$ cat config.mk
export PLATFORM = asap7
export DESIGN_NAME = uart_mmio_bridge_flat
export DESIGN_NICKNAME = d
export VERILOG_FILES = /design/src/rtl/uart_mmio_bridge_if.sv /design/src/rtl/uart_mmio_bridge.sv /design/src/flat_wrapper.sv
export SDC_FILE = /design/constraint.sdc
export NUM_CORES = 1
export LEC_CHECK = 0
export BUFFER_PORTS_ARGS = -buffer_cell BUFx2_ASAP7_75t_R
export CAP_MARGIN = 20
export CORE_ASPECT_RATIO = 2
export CORE_MARGIN = 1
export CORE_UTILIZATION = 60
export CORNER = TC
export DETAILED_ROUTE_END_ITERATION = 7
export PLACE_DENSITY_LB_ADDON = 0.15
export SLEW_MARGIN = 20
export SYNTH_ARGS = -nofsm -noshare
export SYNTH_HDL_FRONTEND = slang
export SYNTH_SLANG_ARGS = --single-unit
$ cat constraint.sdc
# times in ps, capacitances in fF
create_clock -name i_clk -period 410 [get_ports i_clk]
set_input_delay 82 -clock i_clk [delete_from_list [all_inputs] [get_ports i_clk]]
set_output_delay 82 -clock i_clk [all_outputs]
set_load 3 [all_outputs]
$ cat src/rtl/uart_mmio_bridge_if.sv
// CPU external-device request/response bus as seen by the UART MMIO bridge.
// The CPU drives the request side; the bridge drives the response side.
interface uart_mmio_bridge_if #(
    parameter int ADDR_WIDTH = 16,
    parameter int DATA_WIDTH = 32
);
    logic                  req_valid;
    logic                  req_we;
    logic [ADDR_WIDTH-1:0] req_addr;
    logic [1:0]            req_size;
    logic [DATA_WIDTH-1:0] req_wdata;
    logic [DATA_WIDTH-1:0] rsp_rdata;
    logic                  rsp_done;
    logic                  rsp_err;

    modport master (
        output req_valid, req_we, req_addr, req_size, req_wdata,
        input  rsp_rdata, rsp_done, rsp_err
    );

    modport slave (
        input  req_valid, req_we, req_addr, req_size, req_wdata,
        output rsp_rdata, rsp_done, rsp_err
    );
endinterface

$ cat src/rtl/uart_mmio_bridge.sv
// Memory-mapped responder between the CPU external-device port and the UART.
// Stores to TXDATA are sent LSB byte first to the transmitter; received bytes
// are buffered in an RX FIFO and returned by loads from RXDATA.
//
//   state     | meaning
//   ----------+-----------------------------------------------------------
//   S_IDLE    | waiting for req_valid; decodes and latches the request
//   S_TX_SEND | issue tx_start for the next byte once tx_ready is high
//   S_TX_WAIT | one dead cycle so the transmitter can drop tx_ready
//   S_RX_POP  | pop one FIFO byte per cycle into rdata; stalls while empty
//   S_DONE    | one-cycle rsp_done pulse, then back to S_IDLE
//
// Register map (only addr[3:0] decoded): 0x0 TXDATA (W), 0x4 RXDATA (R),
// 0x8 STATUS (R) = {count, ovf, tx_ready} in bits [9:0].
module uart_mmio_bridge #(
    parameter int ADDR_WIDTH = 16,
    parameter int DATA_WIDTH = 32,
    parameter int FIFO_AW    = 4
) (
    input  logic              i_clk,
    input  logic              i_rst_n,
    uart_mmio_bridge_if.slave bus,
    output logic [7:0]        o_tx_data,
    output logic              o_tx_start,
    input  logic              i_tx_ready,
    input  logic [7:0]        i_rx_data,
    input  logic              i_rx_valid
);

    localparam int              DEPTH  = 1 << FIFO_AW;
    localparam logic [FIFO_AW:0] L_FULL = DEPTH[FIFO_AW:0];

    typedef enum logic [2:0] {
        S_IDLE,
        S_TX_SEND,
        S_TX_WAIT,
        S_RX_POP,
        S_DONE
    } state_t;

    state_t r_state;
    state_t w_next;

    // Request latches / datapath
    logic [DATA_WIDTH-1:0] r_shreg;
    logic [2:0]            r_cnt;
    logic [1:0]            r_idx;
    logic [DATA_WIDTH-1:0] r_rdata;
    logic                  r_err;

    // RX FIFO
    logic [7:0]         r_mem [DEPTH];
    logic [FIFO_AW-1:0] r_wr_ptr;
    logic [FIFO_AW-1:0] r_rd_ptr;
    logic [FIFO_AW:0]   r_count;
    logic               r_ovf;

    // Decode / control
    logic [3:0]            w_off;
    logic                  w_is_tx;
    logic                  w_is_rx;
    logic                  w_is_st;
    logic                  w_misalign;
    logic                  w_err;
    logic [2:0]            w_nbytes;
    logic [DATA_WIDTH-1:0] w_size_mask;
    logic [DATA_WIDTH-1:0] w_status;
    logic                  w_accept;
    logic                  w_status_rd;
    logic                  w_pop;
    logic                  w_push;
    logic                  w_drop;
    logic                  w_fifo_empty;
    logic                  w_fifo_full;
    logic [7:0]            w_rd_byte;
    logic                  w_unused_addr;

    // Upper address bits are not decoded; the register block aliases through them.
    assign w_unused_addr = ^bus.req_addr[ADDR_WIDTH-1:4];

    assign w_fifo_empty = (r_count == '0);
    assign w_fifo_full  = (r_count == L_FULL);
    assign w_rd_byte    = r_mem[r_rd_ptr];

    assign w_status = {{(DATA_WIDTH-10){1'b0}}, 8'(r_count), r_ovf, i_tx_ready};

    // Address/size decode of the pending request
    always_comb begin
        w_off       = bus.req_addr[3:0];
        w_is_tx     = (w_off == 4'h0);
        w_is_rx     = (w_off == 4'h4);
        w_is_st     = (w_off == 4'h8);
        w_nbytes    = 3'd1;
        w_size_mask = {{(DATA_WIDTH-8){1'b0}}, 8'hFF};
        w_misalign  = 1'b0;
        case (bus.req_size)
            2'd1: begin
                w_nbytes    = 3'd2;
                w_size_mask = {{(DATA_WIDTH-16){1'b0}}, 16'hFFFF};
                w_misalign  = w_off[0];
            end
            2'd2: begin
                w_nbytes    = 3'd4;
                w_size_mask = '1;
                w_misalign  = (w_off[1:0] != 2'b00);
            end
            default: ;
        endcase
        w_err = (bus.req_size == 2'd3) || w_misalign
             || !(w_is_tx || w_is_rx || w_is_st)
             || (bus.req_we && !w_is_tx)
             || (!bus.req_we && w_is_tx);
    end

    // FSM state register
    always_ff @(posedge i_clk or negedge i_rst_n) begin
        if (!i_rst_n) begin
            r_state <= S_IDLE;
        end else begin
            r_state <= w_next;
        end
    end

    // FSM next state and strobes
    always_comb begin
        w_next       = r_state;
        w_accept     = 1'b0;
        w_pop        = 1'b0;
        o_tx_start   = 1'b0;
        o_tx_data    = 8'h00;
        bus.rsp_done = 1'b0;
        case (r_state)
            S_IDLE: begin
                if (bus.req_valid) begin
                    w_accept = 1'b1;
                    if (w_err) begin
                        w_next = S_DONE;
                    end else if (bus.req_we) begin
                        w_next = S_TX_SEND;
                    end else if (w_is_rx) begin
                        w_next = S_RX_POP;
                    end else begin
                        w_next = S_DONE;
                    end
                end
            end
            S_TX_SEND: begin
                if (i_tx_ready) begin
                    o_tx_start = 1'b1;
                    o_tx_data  = r_shreg[7:0];
                    w_next     = (r_cnt == 3'd1) ? S_DONE : S_TX_WAIT;
                end
            end
            S_TX_WAIT: begin
                w_next = S_TX_SEND;
            end
            S_RX_POP: begin
                if (!w_fifo_empty) begin
                    w_pop = 1'b1;
                    if (r_cnt == 3'd1) begin
                        w_next = S_DONE;
                    end
                end
            end
            S_DONE: begin
                bus.rsp_done = 1'b1;
                w_next       = S_IDLE;
            end
            default: begin
                w_next = S_IDLE;
            end
        endcase
    end

    assign w_status_rd = w_accept && !w_err && !bus.req_we && w_is_st;
    assign w_push      = i_rx_valid && (!w_fifo_full || w_pop);
    assign w_drop      = i_rx_valid && w_fifo_full && !w_pop;

    assign bus.rsp_rdata = r_rdata;
    assign bus.rsp_err   = r_err;

    // Request latch, TX shift register and RX byte assembly
    always_ff @(posedge i_clk or negedge i_rst_n) begin
        if (!i_rst_n) begin
            r_shreg <= '0;
            r_cnt   <= '0;
            r_idx   <= '0;
            r_rdata <= '0;
            r_err   <= 1'b0;
        end else if (w_accept) begin
            r_err   <= w_err;
            r_cnt   <= w_nbytes;
            r_idx   <= '0;
            r_rdata <= w_status_rd ? (w_status & w_size_mask) : '0;
            if (!w_err && bus.req_we) begin
                r_shreg <= bus.req_wdata;
            end
        end else if (o_tx_start) begin
            r_shreg <= {8'h00, r_shreg[DATA_WIDTH-1:8]};
            r_cnt   <= r_cnt - 3'd1;
        end else if (w_pop) begin
            r_rdata[{r_idx, 3'b000} +: 8] <= w_rd_byte;
            r_idx <= r_idx + 2'd1;
            r_cnt <= r_cnt - 3'd1;
        end
    end

    // FIFO storage; contents need no reset since count gates every read
    always_ff @(posedge i_clk) begin
        if (w_push) begin
            r_mem[r_wr_ptr] <= i_rx_data;
        end
    end

    // FIFO pointers, occupancy and sticky overflow flag
    always_ff @(posedge i_clk or negedge i_rst_n) begin
        if (!i_rst_n) begin
            r_wr_ptr <= '0;
            r_rd_ptr <= '0;
            r_count  <= '0;
            r_ovf    <= 1'b0;
        end else begin
            if (w_push) begin
                r_wr_ptr <= r_wr_ptr + 1'b1;
            end
            if (w_pop) begin
                r_rd_ptr <= r_rd_ptr + 1'b1;
            end
            if (w_push && !w_pop) begin
                r_count <= r_count + 1'b1;
            end else if (w_pop && !w_push) begin
                r_count <= r_count - 1'b1;
            end
            // A drop in the same cycle as a STATUS read wins so it is not lost.
            if (w_drop) begin
                r_ovf <= 1'b1;
            end else if (w_status_rd) begin
                r_ovf <= 1'b0;
            end
        end
    end

endmodule

$ cat src/flat_wrapper.sv
// flat-port wrapper written by rule: the top's interface ports become plain ports
module uart_mmio_bridge_flat 
#(
    parameter int ADDR_WIDTH = 16,
    parameter int DATA_WIDTH = 32,
    parameter int FIFO_AW    = 4
)
  (i_clk, i_rst_n, o_tx_data, o_tx_start, i_tx_ready, i_rx_data, i_rx_valid, bus_req_valid, bus_req_we, bus_req_addr, bus_req_size, bus_req_wdata, bus_rsp_rdata, bus_rsp_done, bus_rsp_err);
  uart_mmio_bridge_if #(.ADDR_WIDTH(ADDR_WIDTH), .DATA_WIDTH(DATA_WIDTH)) bus_i ();
  input  logic i_clk;
  input  logic i_rst_n;
  output logic [7:0] o_tx_data;
  output logic o_tx_start;
  input  logic i_tx_ready;
  input  logic [7:0] i_rx_data;
  input  logic i_rx_valid;
  input wire logic [$bits(bus_i.req_valid)-1:0] bus_req_valid;
  input wire logic [$bits(bus_i.req_we)-1:0] bus_req_we;
  input wire logic [$bits(bus_i.req_addr)-1:0] bus_req_addr;
  input wire logic [$bits(bus_i.req_size)-1:0] bus_req_size;
  input wire logic [$bits(bus_i.req_wdata)-1:0] bus_req_wdata;
  output wire logic [$bits(bus_i.rsp_rdata)-1:0] bus_rsp_rdata;
  output wire logic [$bits(bus_i.rsp_done)-1:0] bus_rsp_done;
  output wire logic [$bits(bus_i.rsp_err)-1:0] bus_rsp_err;
  assign bus_i.req_valid = bus_req_valid;
  assign bus_i.req_we = bus_req_we;
  assign bus_i.req_addr = bus_req_addr;
  assign bus_i.req_size = bus_req_size;
  assign bus_i.req_wdata = bus_req_wdata;
  assign bus_rsp_rdata = bus_i.rsp_rdata;
  assign bus_rsp_done = bus_i.rsp_done;
  assign bus_rsp_err = bus_i.rsp_err;
  uart_mmio_bridge #(.ADDR_WIDTH(ADDR_WIDTH), .DATA_WIDTH(DATA_WIDTH), .FIFO_AW(FIFO_AW)) u_core (.i_clk(i_clk), .i_rst_n(i_rst_n), .bus(bus_i), .o_tx_data(o_tx_data), .o_tx_start(o_tx_start), .i_tx_ready(i_tx_ready), .i_rx_data(i_rx_data), .i_rx_valid(i_rx_valid));
endmodule
-- Word-level counts from Yosys, hierarchy flattened
Memory sizes are Yosys's and may differ from the RTL's.
Index checks and enable logic that the tools add are counted.
- output and inout bits: 43
- memories kept: 1
- bits in registers: 87
- RAM bits: 128
- bits in latches: 0
- bits in read-only memories: 0
- reduce and logical (&&, ||, !) cells: 37
- $add $sub $neg: 7
- mux-type cells: 41
- shift operators: 2
- bitwise logic cells: 1
- magnitude comparators: 0
- $mul: 0
- divide/modulo/power cells: 0
- eq/ne operators: 17
- memory list (memory ; words ; width ; read ports ; clocked after memory_dff ; wr ports ; line ; text):
    u_core.r_mem ; 16 ; 8 ; 1 ; 0 ; 1 ; uart_mmio_bridge.sv:52 ; logic [7:0] r_mem [DEPTH];
- operator list (kind ; count):
    two-way mux 32 bit ; 7
    case mux 32 bit (2 select lines) ; 1
    two-way mux 3 bit ; 11
    AND 7 x 32 -> 32 bit ; 1
    bitwise mux 32 bit ; 1
    variable shift 8 x 7 -> 32 bit (first input constant) ; 1
    indexed part select 8 x 7 -> 32 bit ; 1
    two-way mux 8 bit ; 2
    case mux 3 bit (4 select lines) ; 1
    logical AND 1 bit ; 11
    two-way mux 1 bit ; 11
    two-way mux 5 bit ; 2
    nonzero test 2 bit ; 5
    adder 4 x 1 -> 4 bit (second input constant) ; 2
    != test 2 bit (second input constant) ; 4
    zero test 1 bit ; 7
    logical OR 1 bit ; 7
    negator 5 -> 7 bit ; 1
    equality test 3 x 1 -> 1 bit (second input constant) ; 2
    equality test 3 x 2 -> 1 bit (second input constant) ; 2
    two-way mux 2 bit ; 3
    case mux 3 bit (2 select lines) ; 1
    adder 5 x 1 -> 5 bit (second input constant) ; 1
    equality test 5 bit (second input constant) ; 1
    other kinds (16) ; 19

-- Longest topological paths before layout
Gate-level depths: netlist of the first run.
- depth after elaboration: 13
- mapped depth: 11

-- Worst setup path before layout of the first run
No wires, ideal clock.
- kind: reg-to-reg
- start point: register u_core.r_count[2]
- end point: register u_core.r_count[3]
- setup slack: 74.0 ps
- clock period less this slack: 336.0 ps
- arrival: 317.0 ps
- library setup time: 19.0 ps
- buffers on the path: 1
- data required time: 391.0 ps
- cell stages (with the launch flop): 10
- cell sequence: DFFASRHQNx1 -> AND5x1 -> NOR3x1 -> BUFx2 -> NOR2x1 -> INVx2 -> FAx1 -> NAND2x1 -> OA21x2 -> XOR2x2
- word-level cells in the longest chain between the ends: 8
- elaborated cells between the ends (all ways): 16
- those cells by class: add/sub: 2; eq/ne: 1; mux: 4; reduce/logical: 9
- RTL lines (what ; line ; text):
    from (decl) ; uart_mmio_bridge.sv:55 ; logic [FIFO_AW:0] r_count;
    from (signal assigned) ; uart_mmio_bridge.sv:230 ; r_count <= r_count + 1'b1;
    from (signal assigned) ; uart_mmio_bridge.sv:232 ; r_count <= r_count - 1'b1;
    zero test 5 bit ; uart_mmio_bridge.sv:81 ; assign w_fifo_empty = (r_count == '0);
    two-way mux 1 bit ; uart_mmio_bridge.sv:158 ; if (!w_fifo_empty) begin
    two-way mux 1 bit ; uart_mmio_bridge.sv:132 ; case (r_state)
    logical OR 1 bit ; uart_mmio_bridge.sv:176 ; assign w_push = i_rx_valid && (!w_fifo_full || w_pop);
    logical AND 1 bit ; uart_mmio_bridge.sv:176 ;
    zero test 1 bit ; uart_mmio_bridge.sv:231 ; end else if (w_pop && !w_push) begin
    logical AND 1 bit ; uart_mmio_bridge.sv:231 ;
    nonzero test 2 bit (no line) ; n/a ;
Parallel ways exist; a longest one is shown, timed or not. The select of a mux whose other input is x is not followed.
A chain may end at the register's enable or synchronous reset.

-- Worst setup path in the final report of the first run
- start point: register u_core.r_state[0]
- end point: output o_tx_data[1]
- word-level cells in the longest chain between the ends: 2
- RTL lines (what ; line ; text):
    from (decl) ; uart_mmio_bridge.sv:41 ; state_t r_state;
    from (signal assigned) ; uart_mmio_bridge.sv:120 ; r_state <= w_next;
    equality test 3 x 1 -> 1 bit ; uart_mmio_bridge.sv:132 ;
    two-way mux 8 bit ; uart_mmio_bridge.sv:132 ;
    to (decl) ; flat_wrapper.sv:12 ; output logic [7:0] o_tx_data;
Every way passes these cells.

==> results.cfg, run 1 <==
[status]
status = finished, final reports clean

[placement]
dp_hpwl_um = 2160
port_buffers = 94
post_dp_cell_area_um2 = 165
dp_cells = 1422
gp_congestion = 0.531
place_ws_ps = 33.4

[grt]
grt_pass1_wl_um = 4780
grt_max_degree = 56
grt_util_all_layers_pct = 11.1
first_global_vias = 9352
grt_overflow = 0

[detailed_routing]
antenna_left = 0
vias = 10300
via_per_inst = 7.13
wl_per_cell_um = 2.11
wl_um = 3050
drt_first_pass_iters = 4
drc = 0
drtIter0Drc = 189

[final_layout]
nets = 1336
stdcell_area_um2 = 170
nFillCells = 1335
register_area_um2 = 70.3
syn_to_final_growth_pct = 10.5
diodes = 0
drive_above_1_share_pct = 34.4
multi_input_area_um2 = 71.7
final_cell_count_no_fill = 1443

[clocking]
ctsLongestPathBuffers = 3
cts_buffers = 12
clock_tree.root_cell = BUFx8
clk_latency_ps = 80
clkSlewWorstSetupHoldPaths_ps = 18
htree_levels = 1
cts.sinks = 215
cts_tree = built

[sta]
slew_violations = 0
fin_crit_ps = 395
max-slew-margin-rel_pct = 36.0
fmax_mhz = 2530
final.period_utilization_pct = 96.4
tightest_slew_ps = 205
rsz0062_at_grt = no
hold_viol = 0
fin_ws_ps = 14.9
finClkSkew_ps = 8.02
setup-tns-final_ps = 0
setup_violations = 0

[synth]
yosysUniqueCellTypes = 37
ys_warn_count = 1
ys_seq_area_share_pct = 45.6
synth-async-reset-ratio_pct = 40.5
syn-instance-count = 1131
synth_flop_cell = DFFHQNx1
synth_area_um2 = 154
synth_seq_cells = 215
avgSynthCellArea_um2 = 0.136

[critical_path]
cp_max_fo = 19
crit_path_end_kind = output port
start_kind = register
required_ps = 328
critPathArrivalTime_ps = 313
worstSetupPathType = register to output port

[floorplan]
core_um2 = 253
boundaryPins = 107
row_count = 83
start_util_pct = 61.0
die_x_um = 13.3
die_y_um = 24.7
die-area_um2 = 329

[job]
cap_violations = 0

[min_path]
hp-class = input port to asynchronous set/reset pin

[power]
vdd_drop_max_v = 0.00829
power_mw = 2.59
power_leakage_nw = 136
power_density_mw_per_mm2 = 15200
-- cells in the final DEF (no fill, tap or decap), types with 2 or more instances in the layout --
cell	netlist	final
BUFx16f	0	10
AND2x2	35	35
DFFHQNx1	128	128
OAI21x1	5	5
BUFx6f	4	4
OR3x1	31	31
OR4x1	11	11
TIEHIx1	1	87
OA211x2	70	70
MAJx2	2	2
AO22x1	12	12
AO32x1	20	20
AOI211x1	2	2
OR2x2	7	7
BUFx4f	2	4
XNOR2x2	7	7
BUFx3	37	31
BUFx8	0	3
OA33x2	4	4
OAI22x1	7	7
BUFx2	46	93
AND3x1	23	23
AO21x1	54	54
AND5x1	3	3
AND4x1	2	2
AOI21x1	30	30
XOR2x2	3	3
OA21x2	157	157
INVx2	1	2
INVx3	0	2
DFFASRHQNx1	87	87
NAND2x1	210	210
INVx1	108	107
NOR2x1	16	16
-- flip-flops by register name (all words and copies together) (netlist names), 2 cells and up --
name and cells:
u_core.r_shreg 32, u_core.r_mem 128, u_core.bus.rsp_rdata 32, u_core.r_cnt 3, u_core.r_wr_ptr 4, u_core.r_state 3
u_core.r_rd_ptr 4, u_core.r_count 5, u_core.r_idx 2
-- worst max-delay path, cell delays in order (launching register included) --
cell	delay, ps
DFFASRHQNx1	64
INVx1	28
AND3x1	41
NAND2x1	18
BUFx4f	36
NOR2x1	16
BUFx2	25
-- report_power, final --
part	switching, mW	internal, mW	total (mW)
Sequential	0.197	0.994	1.19
Combinational	0.428	0.536	0.965
Clock	0.212	0.221	0.433
-- through the flow --
step	hold slack [ps]	util [%]
final	21.5	67.4
after floorplan	55.1	-
after detailed placement	57.4	65.4
after CTS	19.4	67.3
after global placement	56.8	65.4
after global routing	19.4	67.4
-- synth_stat cells (all sizes together) (7+ instances only) --
master	instances	share of area, %
AND2	35	2.0
AND3	23	1.3
AO21	54	3.1
AO22	12	1.0
AO32	20	1.5
AOI21	30	2.3
BUF	89	4.8
DFFASRHQN	87	21
DFFHQN	128	24
INV	109	3.1
NAND2	211	12
NOR2	16	0.91
OA21	157	10
OA211	70	5.3
OAI22	7	0.66
OR2	7	0.40
OR3	31	1.8
OR4	11	0.73
XNOR2	7	0.73
-- logic make-up (layout without fill, tap and decap cells) --
family / Yosys count / count (layout) / synth area share (%)
buffers and inverters: 198 / 258 / 7.90
adders and majority gates: 3 / 3 / 0.303
xor gates and xnor gates: 10 / 10 / 1.04
other: 1 / 87 / 0.0284
DFF: 215 / 215 / 45.6
and+or+nand+nor: 341 / 341 / 19.7
AOI/OAI and AO/OA: 363 / 363 / 25.4
-- path summary, 6_finish.rpt --
kind / start / endpoint / slack, ps / depth (start not counted)
hold / removal: i_rst_n / u_core.bus.rsp_rdata[11] / 21 / 1
setup / recovery: u_core.r_state[0] / o_tx_data[1] / 15 / 6
setup reg to reg: u_core.r_state[2] / u_core.r_mem[13][4] / 51 / 8
max in group asynchronous: i_rst_n / u_core.r_shreg[14] / 297 / 2
min in group i_clk: bus_req_wdata[24] / u_core.r_shreg[24] / 23 / 2
hold reg to reg: u_core.r_shreg[17] / u_core.r_shreg[17] / 56 / 1
-- per-layer routing --
layer	routed length (µm)	global-route usage, %	vias up	share of wire [%]
M1	-	-	3991	-
M2	1020	23.1	5712	34
M3	1750	27.1	539	58
M4	229	1.47	45	7.5
M5	42	1.46	0	1.4
M6	0	0	0	0
M7	0	0	-	0
-- timing repair --
action	CTS	global route
setup buffers	1	0
cloned	0	0
gates resized for setup	0	1
hold buffers	0	0
endpoints found under the setup margin	8	5
-- final cells by class --
type	count	area share [%]
clock inverters	3	0.274
repair buffers	129	5.98
clock buffers	17	2.52
flip-flops and latches	215	41.3
well taps	166	2.84
inverters	109	2.82
multi-input cells	717	42.1
tie cells	87	2.23
No activity file was read; power rests on OpenSTA's default activity.
==> run 2: changes to the inputs <==
CTS_BUF_LIST = BUFx8_ASAP7_75t_R BUFx16f_ASAP7_75t_R   (was default)
==> results.cfg, run 2 (synthesis results as in run 1) <==
[detailed_routing]
drc = 0
antenna_left = 0
drtIter0Drc = 165
wl_um = 3040
via_per_inst = 7.11
drt_first_pass_iters = 3
vias = 10300
wl_per_cell_um = 2.11

[clocking]
clock_tree.root_cell = BUFx8
cts_hold_buffers = 0
cts_buffers = 12
htree_levels = 1
cts.sinks = 215
cts_tree = built
clkSlewWorstSetupHoldPaths_ps = 19
clk_latency_ps = 80
ctsLongestPathBuffers = 3

[grt]
first_global_vias = 9367
grt_max_degree = 56
grt_overflow = 0
grt_pass1_wl_um = 4780
grt_util_all_layers_pct = 11.1

[floorplan]
die_y_um = 24.7
core_um2 = 253
start_util_pct = 61.0
row_count = 83
die_x_um = 13.3
die-area_um2 = 329
boundaryPins = 107

[final_layout]
syn_to_final_growth_pct = 10.4
final_cell_count_no_fill = 1443
drive_above_1_share_pct = 34.4
stdcell_area_um2 = 170
utilization_pct = 67.3
top_register = u_core.r_mem
layout_commonest_cell = NAND2x1
largest_reg_flops = 128
nets = 1336
final_cell_mix = 210 x NAND2x1, 157 x OA21x2, 128 x DFFHQNx1
diodes = 0

[critical_path]
path_buf_inv = 3
startpoint = u_core.r_state[0]
critPathSlowestCell = DFFASRHQNx1
cp_max_fo = 19
start_kind = register
cp_top_family = buffers and inverters
crit_cells = 6
reg2reg_depth = 8
rrSetupSlack_ps = 51
required_ps = 328
worstSetupPathType = register to output port
critPathCapture = o_tx_data[1]
max_stage_delay_ps = 64
critPathArrivalTime_ps = 312
crit_path_cell_trace = INVx1, AND3x1, NAND2x1, BUFx4f, NOR2x1, BUFx2
rr_startpoint = u_core.r_state[2]
r2r_end = u_core.r_mem[13][4]
crit_path_end_kind = output port

[sta]
setup-tns-final_ps = 0
slew_violations = 0
max-slew-margin-rel_pct = 39.9
hold_ws_ps = 21.1
fin_crit_ps = 394
hold_viol = 0
fmax_mhz = 2540
tightest_slew_ps = 192
setup_violations = 0
final.period_utilization_pct = 96.2
finClkSkew_ps = 7.36
rsz0062_at_grt = no

[status]
status = finished, final reports clean

[placement]
dp_hpwl_um = 2160
gp_congestion = 0.531
dp_cells = 1422
port_buffers = 94
post_dp_cell_area_um2 = 165

[power]
vdd_drop_max_v = 0.00831
power_density_mw_per_mm2 = 15200
power_leakage_nw = 136

[min_path]
min_path_cells = 2
hp-class = input port to register

[job]
cap_violations = 0
run 2: changes by cell type in the layout (fill, tap and decap cells not counted), sizes merged:
cell,delta
BUF,-2
INV,+2
run 2: cell type report:
cell class	instances	area, µm²
tie	87	3.81
tap	166	4.84
inverter	109	4.80
timing repair buffer	129	10.2
clock inverter	5	0.583
sequential	215	70.3
multi-input combinational	717	71.7
clock buffer	15	4.08
fill	1334	82.7
run 2: report_power, final:
part / total (mW) / leakage [nW] / internal [mW] / switching [mW]
logic: 0.965 / 86.1 / 0.536 / 0.428
registers: 1.19 / 43.1 / 0.994 / 0.197
clock network: 0.427 / 6.78 / 0.215 / 0.212
total: 2.58 / 136 / 1.75 / 0.838
run 2: stage by stage:
step	total power [mW]	setup WS, ps
global route	2.67	2.04
CTS	2.59	9.23
global placement	2.16	37.3
floorplan	2.07	74.0
finish	2.58	15.6
detailed placement	2.17	33.4
run 2: worst register-to-register path: stages, from the launching register on:
cell and delay (ps):
DFFASRHQNx1 69, INVx1 28, OR3x1 41, AO21x1 36, BUFx3 40, OR4x1 46
BUFx3 34, NAND2x1 29, OA21x2 23
run 2: how the worst min path moves through the flow:
stage,start,end,slack [ps]
after floorplan,u_core.r_shreg[10],u_core.r_shreg[10],55
final,bus_req_wdata[24],u_core.r_shreg[24],21
after global routing,bus_req_wdata[26],u_core.r_shreg[26],19
after detailed placement,u_core.r_shreg[17],u_core.r_shreg[17],57
after global placement,u_core.r_shreg[22],u_core.r_shreg[22],57
after CTS,bus_req_wdata[24],u_core.r_shreg[24],19
run 2: per-layer routing:
metal | routed length (µm) | global-route usage, %
M7 | 0 | 0
M6 | 0 | 0
M5 | 41 | 1.46
M4 | 214 | 1.47
M3 | 1750 | 27.2
M2 | 1030 | 23.0
run 2: repair_timing:
item                       in CTS  in global routing
gates resized for setup         0                  1
setup endpoints to repair       8                  5
pin swaps                       0                  0
setup buffers                   1                  0
==> run 3: changes to the inputs <==
CORE_UTILIZATION = 54   (was 60)
clock period = 350 ps   (was 410 ps; I/O delays follow)
==> results.cfg, run 3 (synthesis results as in run 1) <==
[status]
status = finished, final reports clean

[sta]
hold_viol = 0
final.period_utilization_pct = 98.5
rsz0062_at_grt = yes
fmax_mhz = 2900
fin_crit_ps = 345
setup-tns-final_ps = 0
slew_violations = 0
tightest_slew_ps = 136
setup_violations = 0
max-slew-margin-rel_pct = 57.4
hold_ws_ps = 6.79
finClkSkew_ps = 7.71

[power]
vdd_drop_max_v = 0.00470
power_leakage_nw = 142
power_density_mw_per_mm2 = 17700

[critical_path]
max_stage_delay_ps = 73
required_ps = 413
cp_max_fo = 20
critPathSlowestCell = DFFASRHQNx1
r2r_end = u_core.r_mem[13][3]
worstSetupPathType = register to register
critPathArrivalTime_ps = 408
start_kind = register
rrSetupSlack_ps = 5
crit_path_end_kind = register
crit_top_cell = BUFx6f
startpoint = u_core.r_state[1]
rr_startpoint = u_core.r_state[1]
crit_path_cell_trace = BUFx3, OR3x1, AO21x2, BUFx6f, OR4x1, BUFx6f, NAND2x1, OA21x2
reg2reg_depth = 8

[placement]
post_dp_cell_area_um2 = 168
gp_congestion = 0.558
port_buffers = 94
dp_hpwl_um = 2140
dp_cells = 1443

[grt]
grt_max_degree = 58
first_global_vias = 9462
grt_util_all_layers_pct = 10.3
grt_overflow = 0
grt_pass1_wl_um = 4880

[final_layout]
stdcell_area_um2 = 173
nets = 1354
final_cell_count_no_fill = 1471
drive_above_1_share_pct = 35.5
largest_reg_flops = 128
utilization_pct = 61.3
nFillCells = 1489
syn_to_final_growth_pct = 12.3
final_cell_mix = 209 x NAND2x1, 157 x OA21x2, 128 x DFFHQNx1
top_register = u_core.r_mem
layout_commonest_cell = NAND2x1
diodes = 0

[detailed_routing]
drc = 0
drt_first_pass_iters = 4
antenna_left = 0
route.m4.wl_um = 276
vias = 10400
wl_m3_um = 1590
wl_per_cell_um = 2.11
drtIter0Drc = 252
m2Wirelength_um = 1190
wl_um = 3110
via_per_inst = 7.10

[floorplan]
die_x_um = 13.9
boundaryPins = 107
die_y_um = 25.9
row_count = 88
start_util_pct = 54.6
core_um2 = 282
die-area_um2 = 361

[min_path]
hp-class = input port to asynchronous set/reset pin

[clocking]
cts_buffers = 12
clock_tree.root_cell = BUFx8
cts.sinks = 215
clk_latency_ps = 80
ctsLongestPathBuffers = 3
htree_levels = 1
clkSlewWorstSetupHoldPaths_ps = 18
cts_hold_buffers = 0
cts_tree = built

[job]
cap_violations = 0
run 3: final cells by class:
cell class	instances	area, µm²	share of cell area (%)
flip-flops and latches	215	70.3	40.6
well taps	176	5.13	2.96
clock inverters	5	0.306	0.177
clock buffers	15	4.23	2.44
multi-input cells	717	71.9	41.5
inverters	109	4.80	2.77
repair buffers	147	12.7	7.33
tie cells	87	3.81	2.20
run 3: per-layer routing:
metal  GRT usage (%)  vias up  part of all wire, %
M4              1.79       66                  8.9
M3              21.7      558                   51
M2              25.0     5794                   38
M7                 0        -                    0
M1                 -     4028                    -
M5              1.83        0                  1.9
M6                 0        0                    0
run 3: how the worst max path moves through the flow:
stage / end / slack (ps) / cells past startpoint
finish: u_core.r_mem[13][3] / 5 / 8
global route: u_core.r_mem[13][3] / -5 / 8
CTS: o_tx_data[3] / 3 / 6
detailed placement: u_core.r_shreg[30] / 12 / 6
global placement: u_core.r_shreg[24] / 16 / 6
floorplan: u_core.r_count[3] / 14 / 9
run 3: per-stage QoR:
stage,setup slack (ps),total power [mW]
after floorplan,14.0,2.43
after global placement,16.1,2.55
after detailed placement,12.2,2.56
after CTS,2.55,3.06
after global routing,-5.16,3.16
final,5.19,3.06
run 3: where the power goes:
part	internal [mW]	switching, mW
sequential	1.16	0.229
clock	0.259	0.245
combinational	0.652	0.508
total	2.08	0.982
run 3: critical path: cells and delay by family, from the launching register on:
| family | cells | cell delay [ps] |
|---|---|---|
| AO/OA/AOI/OAI | 2 | 58 |
| AND/OR/NAND/NOR | 3 | 102 |
| buffers and inverters | 3 | 80 |
| flip-flops | 1 | 73 |
run 3: what timing repair did:
item,in CTS,in global routing
setup buffers,4,4
pin swaps,1,4
endpoints found under the setup margin,9,21
gates resized for setup,2,9
